==> src/rtl/move_buffer_writer.sv <==
// rtl/move_buffer_writer.sv - producer side of the move-buffer toggle-latch protocol
module move_buffer_writer #(
  parameter int buffer_bits        = 2,
  parameter int buffer_size        = 4,
  parameter int move_duration_bits = 32,
  parameter int payload_bits       = 64
) (
  input  logic                          clk,
  input  logic                          resetn,
  input  logic                          in_valid,
  output logic                          in_ready,
  input  logic [move_duration_bits-1:0] in_duration,
  input  logic [payload_bits-1:0]       in_payload,
  input  logic [buffer_bits-1:0]        moveind,
  input  logic                          move_done,
  output logic [buffer_size-1:0]        stepready,
  output logic [move_duration_bits-1:0] move_duration,
  output logic [payload_bits-1:0]       move_payload,
  output logic [buffer_bits:0]          occupancy,
  output logic                          full,
  output logic                          empty,
  output logic                          underflow_err
);

  localparam logic [buffer_bits:0]   size_c    = (buffer_bits+1)'(buffer_size);
  localparam logic [buffer_bits:0]   cnt_one   = 1;
  localparam logic [buffer_bits-1:0] ptr_one   = 1;

  logic [buffer_bits-1:0]        wr_ptr_q, wr_ptr_d;
  logic [buffer_bits:0]          count_q, count_d;
  logic [buffer_size-1:0]        stepready_q, stepready_d;
  logic                          move_done_q, move_done_d;
  logic                          underflow_err_q, underflow_err_d;
  logic [move_duration_bits-1:0] dur_mem_q [buffer_size];
  logic [move_duration_bits-1:0] dur_mem_d [buffer_size];
  logic [payload_bits-1:0]       pay_mem_q [buffer_size];
  logic [payload_bits-1:0]       pay_mem_d [buffer_size];

  logic accept;
  logic done_pulse;

  assign full          = (count_q == size_c);
  assign empty         = (count_q == '0);
  assign occupancy     = count_q;
  assign in_ready      = resetn & ~full;
  assign accept        = in_valid & in_ready;
  assign done_pulse    = move_done ^ move_done_q;
  assign stepready     = stepready_q;
  assign underflow_err = underflow_err_q;
  assign move_duration = dur_mem_q[moveind];
  assign move_payload  = pay_mem_q[moveind];

  always_comb begin
    wr_ptr_d        = wr_ptr_q;
    count_d         = count_q;
    stepready_d     = stepready_q;
    move_done_d     = move_done;
    underflow_err_d = underflow_err_q;
    dur_mem_d       = dur_mem_q;
    pay_mem_d       = pay_mem_q;

    // in_ready guarantees the slot at wr_ptr is free, so pending data never changes
    if (accept) begin
      dur_mem_d[wr_ptr_q]   = in_duration;
      pay_mem_d[wr_ptr_q]   = in_payload;
      stepready_d[wr_ptr_q] = ~stepready_q[wr_ptr_q];
      wr_ptr_d              = wr_ptr_q + ptr_one;
    end

    if (accept && !done_pulse) begin
      count_d = count_q + cnt_one;
    end else if (done_pulse && !accept) begin
      if (count_q == '0) begin
        underflow_err_d = 1'b1;
      end else begin
        count_d = count_q - cnt_one;
      end
    end
  end

  always_ff @(posedge clk) begin
    if (!resetn) begin
      wr_ptr_q        <= '0;
      count_q         <= '0;
      stepready_q     <= '0;
      move_done_q     <= 1'b0;
      underflow_err_q <= 1'b0;
    end else begin
      wr_ptr_q        <= wr_ptr_d;
      count_q         <= count_d;
      stepready_q     <= stepready_d;
      move_done_q     <= move_done_d;
      underflow_err_q <= underflow_err_d;
    end
  end

  // slot contents need no reset; stepready parity alone marks them pending
  always_ff @(posedge clk) begin
    dur_mem_q <= dur_mem_d;
    pay_mem_q <= pay_mem_d;
  end

endmodule
==> config.mk <==
export PLATFORM = asap7
export DESIGN_NAME = move_buffer_writer
export DESIGN_NICKNAME = d
export VERILOG_FILES = /design/src/rtl/move_buffer_writer.sv
export SDC_FILE = /design/constraint.sdc
export NUM_CORES = 1
export LEC_CHECK = 0
export BUFFER_PORTS_ARGS = -buffer_cell BUFx2_ASAP7_75t_R
export CORE_MARGIN = 1
export CORE_UTILIZATION = 60
export CORNER = TC
export CTS_BUF_LIST = BUFx4_ASAP7_75t_R BUFx8_ASAP7_75t_R BUFx16f_ASAP7_75t_R
export CTS_CLUSTER_DIAMETER = 8
export DETAILED_ROUTE_END_ITERATION = 8
export GPL_ROUTABILITY_DRIVEN = 0
export HOLD_SLACK_MARGIN = 10.0
export PLACE_DENSITY = 0.86
export RECOVER_POWER = 25
export REMOVE_ABC_BUFFERS = 1
export SLEW_MARGIN = 0
export SYNTH_ARGS = -nofsm -noshare
export SYNTH_HDL_FRONTEND = slang
export SYNTH_SLANG_ARGS = --single-unit
==> constraint.sdc <==
# times in ps, capacitances in fF
create_clock -name clk -period 420 [get_ports clk]
set_input_delay 84 -clock clk [delete_from_list [all_inputs] [get_ports clk]]
set_output_delay 84 -clock clk [all_outputs]
set_load 10 [all_outputs]
==> results of run 1 <==
-- cell type report --
| cell class | count | share of cell area, % |
|---|---|---|
| well taps | 154 | 1.53 |
| flip-flops and latches | 395 | 39.2 |
| clock inverters | 6 | 0.139 |
| multi-input cells | 1301 | 41.5 |
| inverters | 300 | 4.48 |
| repair buffers | 360 | 9.65 |
| clock buffers | 67 | 3.54 |
-- registers in the layout, summed over array words and instances, names as in the netlist --
signal / flops
move_done_q: 1
wr_ptr_q: 2
dur_mem_q: 128
pay_mem_q: 256
underflow_err: 1
occupancy: 3
stepready: 4
-- final timing paths --
kind | cells past startpoint | from | end | slack [ps]
hold / removal | 2 | resetn | wr_ptr_q[0] | 19
setup / recovery | 6 | moveind[1] | move_payload[40] | 25
hold reg to reg | 1 | stepready[1] | stepready[1] | 62
setup reg to reg | 5 | occupancy[0] | pay_mem_q[7] | 31
-- power groups by stage --
stage	clock [mW]	combinational [mW]	sequential, mW
floorplan	0	0.715	1.69
global placement	0	0.851	1.70
detailed placement	0	0.863	1.71
CTS	0.854	0.883	1.67
global route	0.891	0.922	1.69
finish	0.853	0.881	1.67
-- cell usage after synthesis --
cell	count	share of area, %
AND2x2_ASAP7_75t_R	11	0.36
AND2x4_ASAP7_75t_R	1	0.055
AND3x1_ASAP7_75t_R	102	3.4
AO211x2_ASAP7_75t_R	1	0.088
AO21x1_ASAP7_75t_R	472	16
AO21x2_ASAP7_75t_R	110	4.2
AOI211x1_ASAP7_75t_R	2	0.13
AOI21x1_ASAP7_75t_R	96	4.2
BUFx2_ASAP7_75t_R	126	3.5
BUFx3_ASAP7_75t_R	12	0.40
BUFx4f_ASAP7_75t_R	20	0.88
BUFx6f_ASAP7_75t_R	16	0.88
DFFHQNx1_ASAP7_75t_R	395	43
INVx1_ASAP7_75t_R	299	4.9
INVx2_ASAP7_75t_R	1	0.022
NAND2x1_ASAP7_75t_R	99	3.3
NAND2x2_ASAP7_75t_R	2	0.11
NOR2x1_ASAP7_75t_R	290	9.6
OA211x2_ASAP7_75t_R	103	4.5
OA21x2_ASAP7_75t_R	6	0.23
OR4x1_ASAP7_75t_R	1	0.038
OR5x1_ASAP7_75t_R	1	0.044
XNOR2x1_ASAP7_75t_R	1	0.066
XNOR2x2_ASAP7_75t_R	2	0.12
XOR2x2_ASAP7_75t_R	1	0.060
-- per-stage QoR --
stage	setup TNS (ps)	cells	utilization [%]	total power [mW]	instance area, sq um
2_1_floorplan	-217653	1996	-	2.41	250
3_3_place_gp	0	2413	63.6	2.56	277
3_5_place_dp	0	2413	63.6	2.57	277
4_1_cts	0	2583	67.7	3.41	295
5_1_grt	0	2583	67.5	3.50	294
6_report	0	2583	67.5	3.41	294
-- what timing repair did --
| item | 4_1_cts | 5_1_grt |
|---|---|---|
| hold buffers | 97 | 0 |
| setup buffers | 0 | 0 |
| endpoints found under the hold margin | 289 | 0 |
-- cell families after synthesis --
group | after synthesis
AO/OA/AOI/OAI | 790
XOR/XNOR | 4
buffers and inverters | 474
flip-flops | 395
AND/OR/NAND/NOR | 507
-- worst max-delay path, delay by kind of cell --
family / cells / cell delay (ps)
buf+inv: 3 / 121
compound gates: 2 / 61
simple gates: 1 / 15
-- layer usage --
layer  up-vias  wire length, um  track usage (%)
M6           0                0                0
M5           0              158             2.45
M1        7528                -                -
M7           -                0                0
M3        1218             2660             25.3
M4         176              668             3.30
M2        9976             1930             28.4
==> flow_summary.ini, run 1 <==
[outcome]
run_status = finished clean

[logic_synthesis]
yosysWarnings = 1
main_combinational_cell_family_by_area_after_synthesis = compound AO/OA/AOI/OAI gates
post_synth_xor_area_fraction_pct = 0.247
synthesis.instances = 2170
yosysUniqueCellTypes = 25
yosys.area_share.adder_pct = 0
synth_area_sq_um = 265
synth_simple_gate_area_share_pct = 16.8
yosys_register_bits = 395
synth.yosys.seq_area_share_pct = 43.4
avg_synthesized_cell_area_sq_um = 0.122
synth_compound_gate_area_share_pct = 29.0

[detailed_routing]
detail_route.drc_violations = 0
drt-wirelength-per-cell_um = 2.10
routed-via-count = 18900
detail_route.iter0.violations = 396
detail_route.vias_per_cell = 7.32
route.final.wire_length_um = 5420
firstDrtPassIters = 4
remaining_antenna_violation_count_after_routing = 0

[critical_path]
cp_slowest_stage_delay_ps = 51
worstSetupEndpointType = output port
path_class = in2out
worstPathArrival_ps = 311
crit_path_start_kind = input port
timing.critical_path.required_ps = 336
cpMaxStageDelayCell = BUFx6f_ASAP7_75t_R
crit_fanout = 44
crit_path_cells = BUFx8 > BUFx6f > NAND2x1 > OA211x2 > AO21x1 > BUFx2

[die]
design.core.area_sq_um = 436
die-height_um = 23.0
floorplan.rows = 77
design.portCount = 209
design.die.area_sq_um = 530
initial_core_util_pct = 60.9
die_width_um = 23.0

[placement]
post-place-ws_ps = 37.3
detailed_place_hpwl_um = 3380
port_buffers = 208

[clock_tree]
cts_resized = 0
clock_transition_at_the_register_clock_pins_on_the_worst_setup_and_hold_paths_after_cts_ps = 17
cts_inserted_buffers = 46
max-clock-path-buffers = 3
cts_tree = built
clock-root-buffer = BUFx4_ASAP7_75t_R
cts_sink_cnt = 395
clk-insertion-delay-late_ps = 103
cts.htree.levels = 2

[timing]
final_hold_viols = 0
postLayoutSetupSlackWorst_ps = 25.1
worst_clock_skew_ps = 8.26
max_slew.worst_pin.slew_ps = 278
worst_slew_margin_relative_to_its_limit_pct = 13.2
final.period_utilization_pct = 94.0
setup_viol = 0
fin_worst_hold_slack_ps = 18.9
clock.fmax_mhz = 2530
layout_min_cycle_time_ps = 395
setup_repair_after_global_routing_missed_its_margin = false
slew_viol_final = 0

[power]
peakVddDrop_uv = 5740
share_comb_of_total_power_pct = 25.9
p_int_mw = 2.39
seqPwrFrac_pct = 49.1
swShare_pct = 29.7
clock_power_share_pct = 25.0
pwr_density_cell_nw_per_um2 = 11600
switching_power_mw = 1.01
leak_pwr_nw = 250

[global_route]
groute.usage.overall_pct = 12.2
grt_pass1_wl_um = 8690
gr-total-overflow = 0
largest_net_degree_at_the_start_of_global_routing = 100
first_global_vias = 18000

[layout]
area_delta_synth_final_pct = 10.9
footprint_of_the_multi_input_gates_sq_um = 122
antenna-diode-count = 0
layout.nets = 2506
layout_common_cells = 472 x AO21x1_ASAP7_75t_R, 394 x DFFHQNx1_ASAP7_75t_R, 318 x BUFx2_ASAP7_75t_R, 298 x INVx1_ASAP7_75t_R, 290 x NOR2x1_ASAP7_75t_R
layout_commonest_cell = AO21x1_ASAP7_75t_R
share_of_post_route_cells_with_drive_strength_above_1_pct = 27.7
num-fill-cells = 2126
final-seq-area_sq_um = 115

[job]
cap_viol_max_count = 0

[min_path]
worst_hold_path_type = in2reg
Note: power is estimated with default switching activity, not from simulation.
==> inputs of run 2 (changes only) <==
Settings changed: CORE_UTILIZATION 60 to 54, PLACE_DENSITY 0.86 to 0.83.
Clock period 420 ps to 320 ps, I/O delays scaled along.
==> flow_summary.ini, run 2 (synthesis gave the netlist of run 1 again) <==
[outcome]
run_status = complete, but fails checks
violations = negative setup slack

[timing]
max_slew.worst_pin.slew_ps = 277
setup_repair_after_global_routing_missed_its_margin = true
final_hold_viols = 0
worst_slew_margin_relative_to_its_limit_pct = 13.4
slew_viol_final = 0
final.period_utilization_pct = 103
postLayoutSetupSlackWorst_ps = -10.2
clock.fmax_mhz = 3030
setup_tns_ps = -210
layout_min_cycle_time_ps = 330
worst_clock_skew_ps = 13.9
setup_viol = 51

[detailed_routing]
route.final.wire_length_um = 5930
detail_route.vias_per_cell = 7.26
remaining_antenna_violation_count_after_routing = 0
firstDrtPassIters = 4
drt-wirelength-per-cell_um = 2.17
routed-via-count = 19900
detail_route.drc_violations = 0
detail_route.iter0.violations = 463

[clock_tree]
max-clock-path-buffers = 3
cts.htree.levels = 1
clock_transition_at_the_register_clock_pins_on_the_worst_setup_and_hold_paths_after_cts_ps = 21
cts_inserted_buffers = 26
cts_tree = built
clock-root-buffer = BUFx8_ASAP7_75t_R
cts_sink_cnt = 395
clk-insertion-delay-late_ps = 101

[job]
cap_viol_max_count = 0

[die]
die_width_um = 24.2
design.portCount = 209
die-height_um = 24.2
design.core.area_sq_um = 484
floorplan.rows = 81
initial_core_util_pct = 54.8
design.die.area_sq_um = 584

[critical_path]
crit_path_start_kind = register
crit-reg2reg-capture = stepready[0]
crit_start = dur_mem_q[57]
path_class = reg2out
r2r_cells = 5
worstSetupEndpointType = output port
worstPathArrival_ps = 266
timing.critical_path.required_ps = 256
critical_path.endpoint = move_duration[25]
regToRegStartpoint = wr_ptr_q[1]
ff2ff_setup_slack_ps = 18
crit_fanout = 2

[layout]
finalNonFillerCells = 2738
area_delta_synth_final_pct = 20.6
num-fill-cells = 2123
layout.nets = 2658
largest_register = pay_mem_q
final_std_cell_area_no_fill_sq_um = 320
layout_commonest_cell = AO21x1_ASAP7_75t_R
share_of_post_route_cells_with_drive_strength_above_1_pct = 31.9
antenna-diode-count = 0
largest_reg_flops = 256
layout_common_cells = 472 x AO21x1_ASAP7_75t_R, 393 x DFFHQNx1_ASAP7_75t_R, 331 x BUFx2_ASAP7_75t_R, 297 x INVx1_ASAP7_75t_R, 290 x NOR2x1_ASAP7_75t_R
post_layout_utilization_of_the_core_pct = 66.1

[global_route]
gr-total-overflow = 0
largest_net_degree_at_the_start_of_global_routing = 102
groute.usage.overall_pct = 11.9
grt_pass1_wl_um = 9280
first_global_vias = 18700

[min_path]
worstHoldPathCells = 3
worst_hold_path_type = in2reg

[placement]
port_buffers = 208
detailed_place_hpwl_um = 3540
numPlacedInstances = 2436
dpl-instance-area_sq_um = 280
post-place-ws_ps = -9.59

[power]
leak_pwr_nw = 289
peakVddDrop_uv = 7240
pwr_density_cell_nw_per_um2 = 14900
## run 2: layout make-up
class / count / area [sq um] / area share [%]
clock buffer: 30 / 8.89 / 2.78
multi-input combinational: 1301 / 122 / 38.2
clock inverter: 18 / 4.34 / 1.36
sequential: 395 / 115 / 36.0
tap: 162 / 4.72 / 1.48
timing repair buffer: 532 / 51.4 / 16.1
inverter: 300 / 13.2 / 4.12
## run 2: worst min-delay path by stage
stage | startpoint | to
5_1_grt | in_payload[36] | pay_mem_q[164]
3_3_place_gp | stepready[1] | stepready[1]
2_1_floorplan | stepready[1] | stepready[1]
4_1_cts | in_payload[19] | pay_mem_q[19]
6_report | in_payload[26] | pay_mem_q[26]
3_5_place_dp | stepready[1] | stepready[1]
## run 2: timing repair
action	CTS	global route
setup buffers	22	15
gates cloned	0	0
pin swaps	59	46
setup endpoints to repair	100	102
gates resized for setup	290	20
endpoints found under the hold margin	382	25
hold buffers	199	18
## run 2: report_power, final
| group | leakage (nW) | switching [mW] | internal, mW |
|---|---|---|---|
| clock network | 17.1 | 0.610 | 0.635 |
| logic | 183 | 0.640 | 0.689 |
| registers | 89.2 | 0.232 | 1.96 |
| total | 289 | 1.48 | 3.28 |
## run 2: worst max-delay path: stages (launching register included)
cell                  delay (ps)
DFFHQNx1_ASAP7_75t_R          62
NAND2x1_ASAP7_75t_R           13
OA211x2_ASAP7_75t_R           37
AO21x1_ASAP7_75t_R            26
BUFx6f_ASAP7_75t_R            25
## run 2: layer usage
layer / vias to the layer above / wire (um) / share of wire, % / track usage, %
M2: 10500 / 2100 / 35 / 27.9
M7: - / 0 / 0 / 0
M4: 156 / 748 / 13 / 2.33
M5: 0 / 163 / 2.7 / 2.23
M1: 7828 / - / - / -
M3: 1395 / 2920 / 49 / 25.1
M6: 0 / 0 / 0 / 0
## run 2: stage by stage
| stage | hold WS [ps] | power, mW |
|---|---|---|
| 6_report | 12.3 | 4.76 |
| 5_1_grt | 10.4 | 4.88 |
| 4_1_cts | 10.1 | 4.74 |
| 3_5_place_dp | 61.0 | 3.39 |
| 3_3_place_gp | 60.9 | 3.36 |
| 2_1_floorplan | 59.1 | 3.16 |
==> inputs of run 3 (changes only) <==
Settings changed: ABC_AREA set to 1, CORE_UTILIZATION 54 to 53, GPL_TIMING_DRIVEN set to 0, PLACE_DENSITY 0.83 to 0.82.
==> flow_summary.ini, run 3 <==
[logic_synthesis]
post_synth_most_frequent_cells = 774 x AO21x1_ASAP7_75t_R, 395 x DFFHQNx1_ASAP7_75t_R, 390 x NOR2x1_ASAP7_75t_R
netlist.top_cell.by_area = DFFHQNx1_ASAP7_75t_R
synth_top_area_share_pct = 46.2
postSynth.asyncResetShare_pct = 0
synth_area_sq_um = 249
synth.yosys.seq_area_share_pct = 46.2
yosys_register_bits = 395
yosysUniqueCellTypes = 24
synth.most_common_cell = AO21x1_ASAP7_75t_R
avg_synthesized_cell_area_sq_um = 0.134
dominantRegCellSynth = DFFHQNx1_ASAP7_75t_R
synthesis.instances = 1865
yosysWarnings = 1
ys_top_cells_by_area = DFFHQNx1_ASAP7_75t_R 46%, AO21x1_ASAP7_75t_R 27%, NOR2x1_ASAP7_75t_R 14%

[detailed_routing]
drt-wirelength-per-cell_um = 2.38
detail_route.drc_violations = 0
detail_route.iter0.violations = 450
detail_route.vias_per_cell = 7.37
routed-via-count = 18300
firstDrtPassIters = 4
remaining_antenna_violation_count_after_routing = 0
route.final.wire_length_um = 5900

[critical_path]
timing.critical_path.required_ps = 256
crit_path_start_kind = input port
r2r_cells = 10
regToRegStartpoint = occupancy[1]
crit-reg2reg-capture = pay_mem_q[126]
worstPathArrival_ps = 280
path_class = in2out
crit_fanout = 58
ff2ff_setup_slack_ps = -16
worstSetupEndpointType = output port

[die]
design.core.area_sq_um = 468
initial_core_util_pct = 53.3
design.portCount = 209
design.die.area_sq_um = 561
die_width_um = 23.7
floorplan.rows = 80
die-height_um = 23.7

[layout]
largest_reg_flops = 256
layout_common_cells = 774 x AO21x1_ASAP7_75t_R, 394 x DFFHQNx1_ASAP7_75t_R, 389 x NOR2x1_ASAP7_75t_R, 325 x BUFx2_ASAP7_75t_R, 108 x BUFx6f_ASAP7_75t_R
largest_register = pay_mem_q
final_std_cell_area_no_fill_sq_um = 313
layout.nets = 2399
share_of_post_route_cells_with_drive_strength_above_1_pct = 26.9
area_delta_synth_final_pct = 25.6
num-fill-cells = 1848
layout_commonest_cell = AO21x1_ASAP7_75t_R
post_layout_utilization_of_the_core_pct = 66.9
antenna-diode-count = 0

[timing]
worst_clock_skew_ps = 12.2
slew_viol_final = 0
final.period_utilization_pct = 108
final_hold_viols = 0
fin_worst_hold_slack_ps = 16.0
max_slew.worst_pin.slew_ps = 134
setup_repair_after_global_routing_missed_its_margin = true
worst_slew_margin_relative_to_its_limit_pct = 58.2
clock.fmax_mhz = 2910
postLayoutSetupSlackWorst_ps = -24.2
setup_viol = 208
layout_min_cycle_time_ps = 344

[min_path]
worstHoldEndpoint = pay_mem_q[246]
worstHoldPathCells = 3
worst_hold_path_type = in2reg
worstHoldStart = in_payload[54]

[clock_tree]
clock-root-buffer = BUFx8_ASAP7_75t_R
clock_transition_at_the_register_clock_pins_on_the_worst_setup_and_hold_paths_after_cts_ps = 17
cts_inserted_buffers = 26
cts_sink_cnt = 395
cts.htree.levels = 1
max-clock-path-buffers = 3
cts_tree = built
clk-insertion-delay-late_ps = 99

[placement]
dpl-instance-area_sq_um = 265
port_buffers = 208
detailed_place_hpwl_um = 3080
post-place-ws_ps = -171

[global_route]
gr-total-overflow = 0
groute.usage.overall_pct = 11.3
first_global_vias = 17200
largest_net_degree_at_the_start_of_global_routing = 72
grt_pass1_wl_um = 8440

[job]
cap_viol_max_count = 0

[power]
leak_pwr_nw = 288
pwr_density_cell_nw_per_um2 = 15400
peakVddDrop_uv = 13500
p_total_mw = 4.81

[outcome]
run_status = complete, but fails checks
violations = negative setup slack
## run 3: cell types whose count changed after synthesis, moves of 12 or more
cell / before / now
AOI21x1_ASAP7_75t_R: 96 / 6
BUFx12f_ASAP7_75t_R: 0 / 33
AO21x2_ASAP7_75t_R: 110 / 0
NOR2x1_ASAP7_75t_R: 290 / 390
BUFx2_ASAP7_75t_R: 126 / 68
BUFx6f_ASAP7_75t_R: 16 / 4
AND3x1_ASAP7_75t_R: 102 / 8
AO21x1_ASAP7_75t_R: 472 / 774
BUFx3_ASAP7_75t_R: 12 / 36
INVx1_ASAP7_75t_R: 299 / 20
OA211x2_ASAP7_75t_R: 103 / 0
## run 3: routing by layer
metal	global-route usage, %	wire [um]
M5	2.05	177
M2	25.8	2020
M6	0	3
M3	24.1	2960
M4	2.83	737
M7	0	0
## run 3: cell type report
class	count	area, sq um	share of cell area (%)
clock buffer	30	8.89	2.84
clock inverter	18	4.33	1.38
inverter	20	1.47	0.470
multi-input combinational	1298	115	36.7
sequential	395	115	36.8
tap	160	4.67	1.49
timing repair buffer	556	63.5	20.3
## run 3: what timing repair did
item	4_1_cts	5_1_grt
cloned	18	17
setup buffers	29	24
hold endpoints to repair	392	35
pin swaps	23	44
gates resized for setup	296	87
setup endpoints to repair	434	189
hold buffers	200	13
## run 3: power breakdown
| part | internal, mW | switching, mW | total (mW) |
|---|---|---|---|
| clock network | 0.637 | 0.612 | 1.25 |
| logic | 0.702 | 0.623 | 1.32 |
| registers | 2.01 | 0.228 | 2.24 |
## run 3: kinds of logic (layout without fill, tap and decap cells)
logic type      after synthesis  count (layout)  share of synthesized area (%)
compound gates              790             790                           28.0
flops                       395             395                           46.2
simple gates                507             507                           17.9
xor+xnor                      1               1                         0.0644
buf+inv                     172             624                           7.83
## run 3: how the worst max path moves through the flow
stage,from,to,slack (ps),depth (start not counted)
after floorplan,occupancy[0],stepready[3],-655,7
after global placement,moveind[0],move_payload[54],-1316,6
after detailed placement,moveind[0],move_payload[54],-171,9
after CTS,moveind[0],move_payload[52],-15,9
after global routing,moveind[0],move_payload[14],-31,8
final,moveind[0],move_payload[14],-24,8
## run 3: worst max-delay path, stage by stage
cell and delay, ps:
BUFx16f_ASAP7_75t_R 16, BUFx24_ASAP7_75t_R 23, CKINVDCx16_ASAP7_75t_R 11, BUFx24_ASAP7_75t_R 28, AO21x1_ASAP7_75t_R 38, AO21x1_ASAP7_75t_R 24
NAND2x1_ASAP7_75t_R 15, BUFx6f_ASAP7_75t_R 26
## run 3: per-stage QoR
stage,instances,setup TNS (ps)
global placement,2081,-431726
global route,2477,-3198
detailed placement,2151,-34535
floorplan,1713,-269562
CTS,2428,-378
finish,2477,-1823
